===== src/rtl/uart_pkg.sv =====
// Shared UART definitions: FSM states, parity encodings and frame-format constants
// used by both the receive and transmit sides.
package uart_pkg;

    typedef enum logic [2:0] {
        ST_IDLE,
        ST_START,
        ST_DATA,
        ST_PARITY,
        ST_STOP1,
        ST_STOP2
    } uart_state_e;

    typedef enum logic [1:0] {
        PAR_NONE0 = 2'b00,
        PAR_ODD   = 2'b01,
        PAR_EVEN  = 2'b10,
        PAR_NONE3 = 2'b11
    } parity_e;

    localparam logic LEN_7BIT = 1'b0;
    localparam logic LEN_8BIT = 1'b1;
    localparam logic STOP_ONE = 1'b0;
    localparam logic STOP_TWO = 1'b1;

    function automatic logic maj3(input logic a, input logic b, input logic c);
        return (a & b) | (a & c) | (b & c);
    endfunction

endpackage


===== src/rtl/sync_ff.sv =====
// Multi-stage synchronizer for an asynchronous single-bit input; all stages reset to 1
// so an idle serial line never looks like a falling edge out of reset.
module sync_ff #(
    parameter int SYNC_STAGES = 2
) (
    input  logic clk_i,
    input  logic rst_i,
    input  logic d_i,
    output logic q_o
);

    logic [SYNC_STAGES-1:0] sync_q;

    always_ff @(posedge clk_i or posedge rst_i) begin
        if (rst_i) begin
            sync_q <= '1;
        end else begin
            sync_q <= {sync_q[SYNC_STAGES-2:0], d_i};
        end
    end

    assign q_o = sync_q[SYNC_STAGES-1];

endmodule


===== src/rtl/sipo_rx.sv =====
// Oversampling UART receiver: 7/8 data bits, optional odd/even parity, 1 or 2 stop bits.
// Define SIPO_RX_MAJORITY_EN to take every data/parity/stop sample as a 2-of-3 vote.
module sipo_rx
    import uart_pkg::*;
#(
    parameter int OVERSAMPLE  = 16,
    parameter int SYNC_STAGES = 2
) (
    input  logic       clk,
    input  logic       rst,
    input  logic       baud_tick,
    input  logic       data_in,
    input  logic [1:0] parity_type,
    input  logic       stop_bits,
    input  logic       data_length,
    input  logic       rx_read,
    output logic [7:0] data_out,
    output logic       rx_valid,
    output logic       parity_error,
    output logic       framing_error,
    output logic       overrun_error,
    output logic       rx_active
);

    localparam int CW = $clog2(OVERSAMPLE);
    localparam logic [CW-1:0] CNT_LAST  = CW'(OVERSAMPLE - 1);
    localparam logic [CW-1:0] CNT_START = CW'(OVERSAMPLE / 2 - 1);
    localparam logic [CW-1:0] CNT_SMP   = CW'(OVERSAMPLE / 2);

    logic rxd;
    logic prev_s;
    logic smp;

    sync_ff #(.SYNC_STAGES(SYNC_STAGES)) u_sync (
        .clk_i(clk),
        .rst_i(rst),
        .d_i  (data_in),
        .q_o  (rxd)
    );

    // Sample decisions are taken one tick after the mid-bit tick in both builds so
    // the majority vote can include the tick after mid-bit without changing latency.
`ifdef SIPO_RX_MAJORITY_EN
    logic [1:0] hist_q;

    always_ff @(posedge clk or posedge rst) begin
        if (rst) begin
            hist_q <= 2'b11;
        end else if (baud_tick) begin
            hist_q <= {hist_q[0], rxd};
        end
    end

    assign smp    = maj3(hist_q[1], hist_q[0], rxd);
    assign prev_s = hist_q[0];
`else
    logic hist_q;

    always_ff @(posedge clk or posedge rst) begin
        if (rst) begin
            hist_q <= 1'b1;
        end else if (baud_tick) begin
            hist_q <= rxd;
        end
    end

    assign smp    = hist_q;
    assign prev_s = hist_q;
`endif

    uart_state_e   state_q, state_d;
    logic [CW-1:0] cnt_q, cnt_d;
    logic [2:0]    bit_q, bit_d;
    logic [7:0]    sh_q, sh_d;
    parity_e       par_q, par_d;
    logic          stop_q, stop_d;
    logic          len_q, len_d;
    logic          pe_q, pe_d;
    logic          fe_q, fe_d;
    logic          done;

    logic [7:0]    dout_q;
    logic          valid_q, perr_q, ferr_q, ovr_q;

    always_ff @(posedge clk or posedge rst) begin
        if (rst) begin
            state_q <= ST_IDLE;
            cnt_q   <= '0;
            bit_q   <= '0;
            sh_q    <= '0;
            par_q   <= PAR_NONE0;
            stop_q  <= STOP_ONE;
            len_q   <= LEN_8BIT;
            pe_q    <= 1'b0;
            fe_q    <= 1'b0;
        end else begin
            state_q <= state_d;
            cnt_q   <= cnt_d;
            bit_q   <= bit_d;
            sh_q    <= sh_d;
            par_q   <= par_d;
            stop_q  <= stop_d;
            len_q   <= len_d;
            pe_q    <= pe_d;
            fe_q    <= fe_d;
        end
    end

    always_comb begin
        state_d = state_q;
        cnt_d   = cnt_q;
        bit_d   = bit_q;
        sh_d    = sh_q;
        par_d   = par_q;
        stop_d  = stop_q;
        len_d   = len_q;
        pe_d    = pe_q;
        fe_d    = fe_q;
        done    = 1'b0;

        if (baud_tick) begin
            cnt_d = (cnt_q == CNT_LAST) ? '0 : cnt_q + CW'(1);
            unique case (state_q)
                ST_IDLE: begin
                    cnt_d = '0;
                    if (prev_s && !rxd) begin
                        state_d = ST_START;
                        par_d   = parity_e'(parity_type);
                        stop_d  = stop_bits;
                        len_d   = data_length;
                        bit_d   = '0;
                        sh_d    = '0;
                        pe_d    = 1'b0;
                        fe_d    = 1'b0;
                    end
                end
                ST_START: begin
                    if (cnt_q == CNT_START && rxd) begin
                        state_d = ST_IDLE;
                        cnt_d   = '0;
                    end else if (cnt_q == CNT_LAST) begin
                        state_d = ST_DATA;
                    end
                end
                ST_DATA: begin
                    if (cnt_q == CNT_SMP) begin
                        sh_d = {smp, sh_q[7:1]};
                    end
                    if (cnt_q == CNT_LAST) begin
                        bit_d = bit_q + 3'd1;
                        if (bit_q == ((len_q == LEN_8BIT) ? 3'd7 : 3'd6)) begin
                            state_d = (par_q == PAR_ODD || par_q == PAR_EVEN) ? ST_PARITY : ST_STOP1;
                        end
                    end
                end
                ST_PARITY: begin
                    if (cnt_q == CNT_SMP) begin
                        pe_d = ((^sh_q) ^ smp) != (par_q == PAR_ODD);
                    end
                    if (cnt_q == CNT_LAST) begin
                        state_d = ST_STOP1;
                    end
                end
                ST_STOP1: begin
                    if (cnt_q == CNT_SMP) begin
                        fe_d = fe_q | ~smp;
                        if (stop_q != STOP_TWO) begin
                            done    = 1'b1;
                            state_d = ST_IDLE;
                        end
                    end
                    if (cnt_q == CNT_LAST && stop_q == STOP_TWO) begin
                        state_d = ST_STOP2;
                    end
                end
                ST_STOP2: begin
                    if (cnt_q == CNT_SMP) begin
                        fe_d    = fe_q | ~smp;
                        done    = 1'b1;
                        state_d = ST_IDLE;
                    end
                end
                default: state_d = ST_IDLE;
            endcase
        end
    end

    // A completing frame always wins over rx_read; overrun only when the old frame was unread.
    always_ff @(posedge clk or posedge rst) begin
        if (rst) begin
            dout_q  <= '0;
            valid_q <= 1'b0;
            perr_q  <= 1'b0;
            ferr_q  <= 1'b0;
            ovr_q   <= 1'b0;
        end else if (done) begin
            dout_q  <= (len_q == LEN_8BIT) ? sh_q : {1'b0, sh_q[7:1]};
            perr_q  <= pe_q;
            ferr_q  <= fe_d;
            valid_q <= 1'b1;
            ovr_q   <= valid_q & ~rx_read;
        end else if (rx_read && valid_q) begin
            valid_q <= 1'b0;
            ovr_q   <= 1'b0;
        end
    end

    assign data_out      = dout_q;
    assign rx_valid      = valid_q;
    assign parity_error  = perr_q;
    assign framing_error = ferr_q;
    assign overrun_error = ovr_q;
    assign rx_active     = (state_q != ST_IDLE);

endmodule


===== config.mk =====
export PLATFORM = ihp-sg13g2
export DESIGN_NAME = sipo_rx
export DESIGN_NICKNAME = d
export VERILOG_FILES = /design/src/rtl/uart_pkg.sv /design/src/rtl/sync_ff.sv /design/src/rtl/sipo_rx.sv
export SDC_FILE = /design/constraint.sdc
export NUM_CORES = 1
export LEC_CHECK = 0
export BUFFER_PORTS_ARGS = -buffer_cell sg13g2_buf_2
export CORE_UTILIZATION = 45
export DETAILED_ROUTE_END_ITERATION = 16
export SYNTH_ARGS = -nofsm -noshare
export SYNTH_HDL_FRONTEND = slang
export SYNTH_SLANG_ARGS = --single-unit

===== constraint.sdc =====
create_clock -name clk -period 1.4 [get_ports clk]
set_input_delay 0.28 -clock clk [delete_from_list [all_inputs] [get_ports clk]]
set_output_delay 0.28 -clock clk [all_outputs]
set_load 0.05 [all_outputs]

==> results.sh, run 1 <==
export IMPL_fp_dieH_um=126.4
export IMPL_metal4RoutedLength_um=60
export IMPL_hold_buffers=0
export IMPL_cts_resized=0
export IMPL_numCtsBuffers=9
export IMPL_worst_slew_pin_slew_ns=0.2015
export IMPL_crit_cells=4
export IMPL_hold_ws_ns=0.1584
export IMPL_setup_viol=0
export IMPL_place_port_buffers=21
export IMPL_holdCritPathClass="input pin to register"
export IMPL_top_layer_used="Metal4"
export IMPL_io_pins=22
export IMPL_p_total_w=0.003232
export IMPL_grt_overflow=0
export IMPL_worstPathArrival_ns=0.95
export IMPL_vias_per_cell=5.950
export IMPL_r2r_end="sh_q[3]"
export IMPL_tns_ns=0
export IMPL_layout_nets=271
export IMPL_clock_fmax_mhz=809.9
export IMPL_critPathSlowestCell="dfrbpq_1"
export IMPL_grt_max_degree=9
export IMPL_yosysTopAreaCellShare_pct=50.85
export IMPL_crit_family="buffers and inverters"
export IMPL_reg2reg_depth=7
export IMPL_synthFlopType="dfrbpq_1"
export IMPL_synth_area_leaders="dfrbpq_1 51%, a21oi_1 5.3%, o21ai_1 4.6%"
export IMPL_htree_levels=3
export IMPL_die_w_um=126.4
export IMPL_synth_nets=230
export IMPL_power_share_sequential_pct=60.9
export IMPL_detail_route_antenna_nets=0
export IMPL_p_per_area_nw_per_um2=794.1
export IMPL_worstPathRequired_ns=1.12
export IMPL_synth_cell_types=34
export IMPL_crit_buf_inv=3
export IMPL_wl_metal2_mm=2.935
export IMPL_synth_area_um2=3758
export IMPL_diodes=0
export IMPL_drv_fanout=0
export IMPL_synth_seq_area_share_pct=50.85
export IMPL_dr_wl_metal3_mm=2.864
export IMPL_start_util_pct=47.64
export IMPL_wire_per_inst_um=22.45
export IMPL_p_int_w=0.002395
export IMPL_synth_top_area_cell="dfrbpq_1"
export IMPL_drv_slew=0
export IMPL_cts_buffer_depth=2
export IMPL_p_leak_nw=255.6
export IMPL_maxSlewHeadroom_pct=91.96
export IMPL_grt_pass1_wl_mm=9.957
export IMPL_grt_use_total_pct=5.742
export IMPL_clkPwrFrac_pct=14.8
export IMPL_irDropWorstVdd_uv=10570
export IMPL_clk_latency_ns=0.23
export IMPL_maxCapViolations=0
export IMPL_hold_violations=0
export IMPL_finalCritPeriodShare_pct=88.20
export IMPL_synth_cells=221
export IMPL_crit_fanout=8
export IMPL_path_cells="buf_1 -> nor3_1 -> inv_1 -> buf_2"
export IMPL_antenna_found_initial=0
export IMPL_netSwitchingPower_w=0.0008370
export IMPL_core_area_um2=7887
export IMPL_place_gp_congestion=0.4696
export IMPL_drt_iter0_markers=104
export IMPL_drive_gt1_share_pct=15.71
export IMPL_yosys_register_bits=39
export IMPL_row_count=23
export IMPL_combPwrFrac_pct=24.3
export IMPL_r2r_start="state_q[1]"
export IMPL_postCtsSetupBuffers=0
export IMPL_crit_end="rx_active"
export IMPL_cp_slowest_stage_delay_ns=0.25
export IMPL_cts_clk_slew_worst_paths_ns=0.04
export IMPL_end_kind="output port"
export IMPL_drcViolationCount=0
export IMPL_nWellTaps=0
export IMPL_drt_wl_total_mm=5.860
export IMPL_dieArea_um2=15970
export IMPL_synth_area_per_cell_um2=17.00
export IMPL_cts_tree="done"
export IMPL_dp_hpwl_mm=4.410
export IMPL_r2r_slack_ns=0.23
export IMPL_critPathLaunch="state_q[2]"
export IMPL_start_kind="register"
export IMPL_dr_pass1_iters=4
export IMPL_yosys_warnings=1
export IMPL_skew_ns=0.005236
export IMPL_outcome="complete, no violations"
export IMPL_rsz0062_at_grt="no"
export IMPL_post_route_min_period_ns=1.235
export IMPL_grt_pass1_vias=1685
export IMPL_vias=1553
export IMPL_cts_sinks=39
export IMPL_clock_root_buffer="buf_4"
export IMPL_timing_worst_setup_path_type="register to output port"
export IMPL_areaGrowthSynthToFinish_pct=8.305
export IMPL_swShare_pct=25.90
per-layer routing:
layer | vias up | GRT usage (%)
Metal2 | 679 | 13.61
Metal1 | 861 | -
Metal4 | 0 | 0
Metal3 | 13 | 9.775
Metal5 | - | 0
cell families after synthesis:
group | count (synthesis) | synth area share (%)
DFF | 39 | 50.85
AOI/OAI and AO/OA | 48 | 12.26
buffers and inverters | 23 | 6.712
muxes | 9 | 4.346
and+or+nand+nor | 89 | 20.81
xor gates and xnor gates | 13 | 5.022
registers in the layout, summed over array words and instances (netlist names):
signal and cells:
fe_q 1, state_q 3, framing_error 1, pe_q 1
hist_q 1, par_q 2, cnt_q 4, rx_valid 1
bit_q 3, parity_error 1, data_out 8, u_sync.sync_q 2
stop_q 1, len_q 1, sh_q 8, overrun_error 1
synth_stat cells, drive strengths merged (2+ instances only):
cell type,count
a21o,3
a21oi,23
a22oi,2
and2,2
buf,13
dfrbpq,39
inv,10
mux2,9
nand2,24
nand2b,7
nand3,7
nand4,4
nor2,17
nor2b,13
nor3,7
o21ai,19
or2,2
xnor2,11
xor2,2
cell type report:
type | instances | area (um2)
multi-input cells | 159 | 1595
clock inverters | 1 | 5.443
inverters | 10 | 56.25
fillers | 463 | 3818
repair buffers | 43 | 372.0
clock buffers | 9 | 130.6
flip-flops and latches | 39 | 1911
cells in the final DEF, fill, tap and decap left out, types with 3 or more instances in the layout:
master	netlist	routed
nand2_1	23	23
nand3_1	7	7
nor3_1	7	7
inv_1	9	10
nand2b_1	7	7
nor2_1	15	15
buf_2	4	24
a21oi_1	22	22
xnor2_1	11	11
o21ai_1	19	19
buf_4	4	9
nand4_1	4	4
mux2_1	9	9
a21o_1	3	3
dfrbpq_1	39	39
buf_1	1	18
nor2b_1	11	11
power by group through the flow:
stage	Combinational, W	Clock (W)	Sequential [W]
3_3_place_gp	0.000778	0	0.00199
4_1_cts	0.000787	0.000498	0.00197
3_5_place_dp	0.000784	0	0.00199
5_1_grt	0.000895	0.000543	0.00200
6_report	0.000785	0.000479	0.00197
2_1_floorplan	0.000721	0	0.00194
worst reg2reg max path, stage delays in order, from the launching register on:
cell and delay, ns:
dfrbpq_1 0.21, buf_1 0.18, inv_1 0.07, a21oi_1 0.10, or3_1 0.17, buf_1 0.18
nand2_1 0.08, o21ai_1 0.04
how the worst min path moves through the flow:
stage                           from          endpoint  slack, ns  depth (start not counted)
finish                       data_in  u_sync.sync_q[0]       0.16                          2
global route                 data_in  u_sync.sync_q[0]       0.14                          2
CTS                          data_in  u_sync.sync_q[0]       0.15                          2
detailed placement  u_sync.sync_q[0]  u_sync.sync_q[1]       0.19                          0
global placement    u_sync.sync_q[0]  u_sync.sync_q[1]       0.19                          0
floorplan           u_sync.sync_q[0]  u_sync.sync_q[1]       0.18                          0
stage by stage:
stage / std cells / instance area (um2) / utilization (%) / setup WS [ns]
after global placement: 251 / 3934 / 49.87 / 0.2626
after global routing: 261 / 4070 / 51.60 / 0.01751
after CTS: 261 / 4070 / 51.60 / 0.1411
final: 261 / 4070 / 51.60 / 0.1653
after floorplan: 221 / 3758 / - / 0.2335
after detailed placement: 251 / 3934 / 49.87 / 0.2645
(Power assumes the default switching activity.)
==> run 2: changes to the inputs <==
CTS_CLUSTER_SIZE = 7   (was unset)
PLACE_DENSITY_LB_ADDON = 0.25   (was unset)
==> run 2 against run 1 <==
Net effect: global-route usage decreased by 0.52 points; sequential share of layout area increased by 0.21 points; critical path depth unchanged; count of clock-buffer cells in the layout unchanged; final cell count decreased by 0.77%; clock skew decreased by 0.0019 ns; utilization decreased by 0.23 points; wire length decreased by 6.0%; largest cell class unchanged.
==> results.sh, run 2 (synthesis gave the netlist of run 1 again) <==
export IMPL_hold_violations=0
export IMPL_grt_overflow=0
export IMPL_finalCritPeriodShare_pct=88.53
export IMPL_worst_slew_pin_slew_ns=0.2855
export IMPL_end_kind="output port"
export IMPL_min_path_cells=2
export IMPL_ff_latch_area_um2=1911
export IMPL_drv_slew=0
export IMPL_final_cell_mix="39 x dfrbpq_1, 23 x nand2_1, 22 x a21oi_1, 22 x buf_2, 19 x o21ai_1"
export IMPL_clock_fmax_mhz=806.8
export IMPL_hold_end="u_sync.sync_q[0]"
export IMPL_reg2reg_depth=6
export IMPL_nFillCells=451
export IMPL_r2r_start="cnt_q[3]"
export IMPL_p_leak_nw=259.5
export IMPL_grt_busiest_layer="Metal2"
export IMPL_dieArea_um2=15970
export IMPL_layout_commonest_cell="dfrbpq_1"
export IMPL_metal3_usage_pct=9.077
export IMPL_grt_pass1_vias=1606
export IMPL_clk_latency_ns=0.23
export IMPL_irDropWorstVdd_uv=4685
export IMPL_place_gp_congestion=0.4738
export IMPL_skew_ns=0.003352
export IMPL_grt_pass1_wl_mm=9.187
export IMPL_p_total_w=0.003224
export IMPL_clock_root_buffer="buf_4"
export IMPL_nWellTaps=0
export IMPL_cts_resized=0
export IMPL_drive_gt1_share_pct=15.06
export IMPL_hold_ws_ns=0.1589
export IMPL_drt_wl_total_mm=5.511
export IMPL_cts_tree="done"
export IMPL_multiInputGateArea_um2=1595
export IMPL_worstHoldStart="data_in"
export IMPL_setup_viol=0
export IMPL_layout_nets=269
export IMPL_die_w_um=126.4
export IMPL_antenna_found_initial=0
export IMPL_place_port_buffers=21
export IMPL_areaGrowthSynthToFinish_pct=7.822
export IMPL_diodes=0
export IMPL_maxSlewHeadroom_pct=88.61
export IMPL_fp_dieH_um=126.4
export IMPL_row_count=23
export IMPL_grt_max_degree=9
export IMPL_drcViolationCount=0
export IMPL_timing_worst_setup_path_type="register to output port"
export IMPL_wire_per_inst_um=21.28
export IMPL_dr_pass1_iters=5
export IMPL_gr_usage_metal2_pct=12.12
export IMPL_use_metal4_pct=0
export IMPL_drv_fanout=0
export IMPL_detail_route_antenna_nets=0
export IMPL_worstPathArrival_ns=0.96
export IMPL_vias=1552
export IMPL_critPathLaunch="state_q[2]"
export IMPL_cts_buffer_depth=2
export IMPL_hold_buffers=0
export IMPL_setup_ws_ns=0.1605
export IMPL_r2r_slack_ns=0.19
export IMPL_maxCapViolations=0
export IMPL_start_util_pct=47.64
export IMPL_cts_clk_slew_worst_paths_ns=0.04
export IMPL_tns_ns=0
export IMPL_drt_iter0_markers=87
export IMPL_vias_per_cell=5.992
export IMPL_io_pins=22
export IMPL_start_kind="register"
export IMPL_worstPathRequired_ns=1.12
export IMPL_cts_sinks=39
export IMPL_rsz0062_at_grt="no"
export IMPL_final_area_um2=4052
export IMPL_postCtsSetupBuffers=0
export IMPL_dp_hpwl_mm=4.165
export IMPL_placed_cell_area_um2=3915
export IMPL_htree_levels=3
export IMPL_post_route_min_period_ns=1.239
export IMPL_pre_cts_ws_ns=0.2034
export IMPL_p_per_area_nw_per_um2=795.7
export IMPL_crit_fanout=7
export IMPL_outcome="complete, no violations"
export IMPL_grt_use_total_pct=5.220
export IMPL_r2r_end="data_out[5]"
export IMPL_core_area_um2=7887
export IMPL_holdCritPathClass="input pin to register"
export IMPL_numCtsBuffers=9
-- run 2: cell types whose count changed in the layout (fill, tap and decap cells not counted), sizes merged --
cell	change
buf	-2
-- run 2: through the flow --
step | util (%) | std cells
after global routing | 51.37 | 259
final | 51.37 | 259
after floorplan | - | 221
after CTS | 51.37 | 259
after global placement | 49.64 | 249
after detailed placement | 49.64 | 249
-- run 2: cell type report --
type	count	area share, %
clock buffer	9	3.224
sequential	39	47.16
inverter	10	1.388
timing repair buffer	41	8.733
multi-input combinational	159	39.36
clock inverter	1	0.1343
-- run 2: metal layers --
metal | vias to the layer above | routed length [um]
Metal1 | 861 | -
Metal2 | 673 | 2707
Metal3 | 16 | 2753
Metal4 | 2 | 47
Metal5 | - | 3
-- run 2: how the worst max path moves through the flow --
| stage | endpoint | slack [ns] | depth (start not counted) |
|---|---|---|---|
| after floorplan | bit_q[0] | 0.23 | 1 |
| after global placement | data_out[0] | 0.26 | 6 |
| after detailed placement | data_out[6] | 0.20 | 6 |
| after CTS | rx_active | 0.16 | 4 |
| after global routing | data_out[4] | 0.08 | 6 |
| final | rx_active | 0.16 | 4 |
-- run 2: power breakdown --
| part | internal [W] | switching (W) |
|---|---|---|
| Combinational | 0.000350 | 0.000430 |
| Sequential | 0.00180 | 0.000163 |
| Clock | 0.000237 | 0.000239 |
| Total | 0.00239 | 0.000832 |
-- run 2: worst max-delay path: stages, from the launching register on --
cell      delay, ns
dfrbpq_1       0.23
buf_1          0.15
nor3_1         0.16
inv_1          0.05
buf_2          0.14
==> run 3: changes to the inputs <==
==> constraint.sdc (replaced) <==
create_clock -name clk -period 1.4 [get_ports clk]
set_input_delay 0.28 -clock clk [delete_from_list [all_inputs] [get_ports clk]]
set_output_delay 0.28 -clock clk [all_outputs]
set_load 0.1 [all_outputs]
==> run 3 against run 2 <==
Net effect: register-to-register slack gained 0.03 ns; clock skew grew 0.0038 ns; global-route usage grew 0.28 points; die area is the same; first-iteration DRC count shrank 2.3%; combinational power grew 2.8%; utilization is the same; via count grew 0.13%; largest power group unchanged; critical path type is now register to register; clock power is essentially flat; cell area is the same; highest routed layer is now Metal4.
==> results.sh, run 3 (synthesis gave the netlist of run 1 again) <==
export IMPL_outcome="complete, no violations"
export IMPL_nFillCells=478
export IMPL_reg2reg_depth=6
export IMPL_cts_clk_slew_worst_paths_ns=0.05
export IMPL_r2r_end="data_out[2]"
export IMPL_rsz0062_at_grt="no"
export IMPL_hold_buffers=0
export IMPL_holdCritPathClass="input pin to register"
export IMPL_irDropWorstVdd_uv=7246
export IMPL_vias=1554
export IMPL_grt_busiest_layer="Metal2"
export IMPL_end_kind="register"
export IMPL_clock_root_buffer="buf_4"
export IMPL_hold_violations=0
export IMPL_clk_latency_ns=0.22
export IMPL_critPathSlowestCell="dfrbpq_1"
export IMPL_postCtsSetupBuffers=0
export IMPL_core_area_um2=7887
export IMPL_tns_ns=0
export IMPL_clock_fmax_mhz=847.4
export IMPL_maxSlewHeadroom_pct=88.27
export IMPL_path_cells="nor2b_1 -> and2_1 -> nor2b_2 -> buf_1 -> nor2_1 -> a21oi_1"
export IMPL_r2r_start="state_q[2]"
export IMPL_timing_worst_setup_path_type="register to register"
export IMPL_detail_route_antenna_nets=0
export IMPL_instances_no_fill=259
export IMPL_skew_ns=0.007185
export IMPL_grt_pass1_vias=1670
export IMPL_worstPathArrival_ns=1.27
export IMPL_fp_dieH_um=126.4
export IMPL_cts_sinks=39
export IMPL_dr_pass1_iters=4
export IMPL_htree_levels=3
export IMPL_die_w_um=126.4
export IMPL_hold_end="u_sync.sync_q[0]"
export IMPL_final_cell_mix="39 x dfrbpq_1, 23 x nand2_1, 22 x a21oi_1, 22 x buf_2, 19 x o21ai_1"
export IMPL_finalCritPeriodShare_pct=84.29
export IMPL_vias_per_cell=6.000
export IMPL_cts_tree="done"
export IMPL_cts_buffer_depth=2
export IMPL_grt_overflow=0
export IMPL_drt_iter0_markers=85
export IMPL_drv_fanout=0
export IMPL_grt_max_degree=9
export IMPL_cp_slowest_stage_delay_ns=0.26
export IMPL_antenna_found_initial=0
export IMPL_grt_use_total_pct=5.497
export IMPL_areaGrowthSynthToFinish_pct=7.822
export IMPL_cts_resized=0
export IMPL_worst_slew_pin_slew_ns=0.2940
export IMPL_crit_fanout=8
export IMPL_dp_hpwl_mm=4.367
export IMPL_layout_commonest_cell="dfrbpq_1"
export IMPL_start_util_pct=47.64
export IMPL_grt_pass1_wl_mm=9.741
export IMPL_drt_wl_total_mm=5.723
export IMPL_place_port_buffers=21
export IMPL_diodes=0
export IMPL_dpl_cell_count=249
export IMPL_drive_gt1_share_pct=15.06
export IMPL_worstPathRequired_ns=1.49
export IMPL_p_leak_nw=252.8
export IMPL_row_count=23
export IMPL_dieArea_um2=15970
export IMPL_setup_viol=0
export IMPL_nWellTaps=0
export IMPL_p_per_area_nw_per_um2=803.5
export IMPL_worstHoldStart="data_in"
export IMPL_layout_nets=269
export IMPL_numCtsBuffers=9
export IMPL_use_metal4_pct=0
export IMPL_maxCapViolations=0
export IMPL_start_kind="register"
export IMPL_drcViolationCount=0
export IMPL_min_path_cells=2
export IMPL_gr_usage_metal2_pct=13.29
export IMPL_wire_per_inst_um=22.10
export IMPL_drv_slew=0
export IMPL_r2r_slack_ns=0.22
export IMPL_place_gp_congestion=0.4689
export IMPL_metal3_usage_pct=9.167
export IMPL_io_pins=22
export IMPL_post_route_min_period_ns=1.180
[run 3: worst max-delay path by stage]
stage                           from     endpoint  slack [ns]  depth (start not counted)
after floorplan           state_q[2]    rx_active        0.19                          3
after global placement     baud_tick         pe_q        0.24                          5
after detailed placement  state_q[0]  data_out[2]        0.23                          6
after CTS                 state_q[2]    rx_active        0.22                          3
after global routing        cnt_q[3]  data_out[2]        0.07                          6
final                     state_q[2]  data_out[2]        0.22                          6
[run 3: routing by layer]
layer | up-vias | wire length (um)
Metal1 | 858 | -
Metal2 | 684 | 2835
Metal3 | 12 | 2786
Metal4 | 0 | 102
Metal5 | - | 0
[run 3: worst max-delay path: cells and delay by family, from the launching register on]
kind	cells	cell delay, ns
AO/OA/AOI/OAI	1	0.07
buffers and inverters	1	0.18
flip-flops	1	0.26
AND/OR/NAND/NOR	4	0.54
[run 3: area by class of cell]
cell class	count	area [um2]	area share, %
multi-input cells	159	1595	39.36
repair buffers	41	353.8	8.733
clock buffers	9	130.6	3.224
clock inverters	1	5.443	0.1343
flip-flops and latches	39	1911	47.16
inverters	10	56.25	1.388
[run 3: power breakdown]
group	total [W]	internal (W)	switching, W
Sequential	0.00198	0.00180	0.000173
Combinational	0.000802	0.000347	0.000455
Clock	0.000476	0.000237	0.000239
[run 3: metrics by stage]
stage          area [um2]  util (%)  setup WS, ns  power [W]  hold slack [ns]
4_1_cts              4052     51.37        0.2201   0.003278           0.1436
6_report             4052     51.37        0.2199   0.003256           0.1557
3_3_place_gp         3915     49.64        0.2354   0.002788           0.1844
3_5_place_dp         3915     49.64        0.2320   0.002799           0.1863
5_1_grt              4052     51.37       0.06947   0.003448           0.1228
2_1_floorplan        3758         -        0.1927   0.002685           0.1836
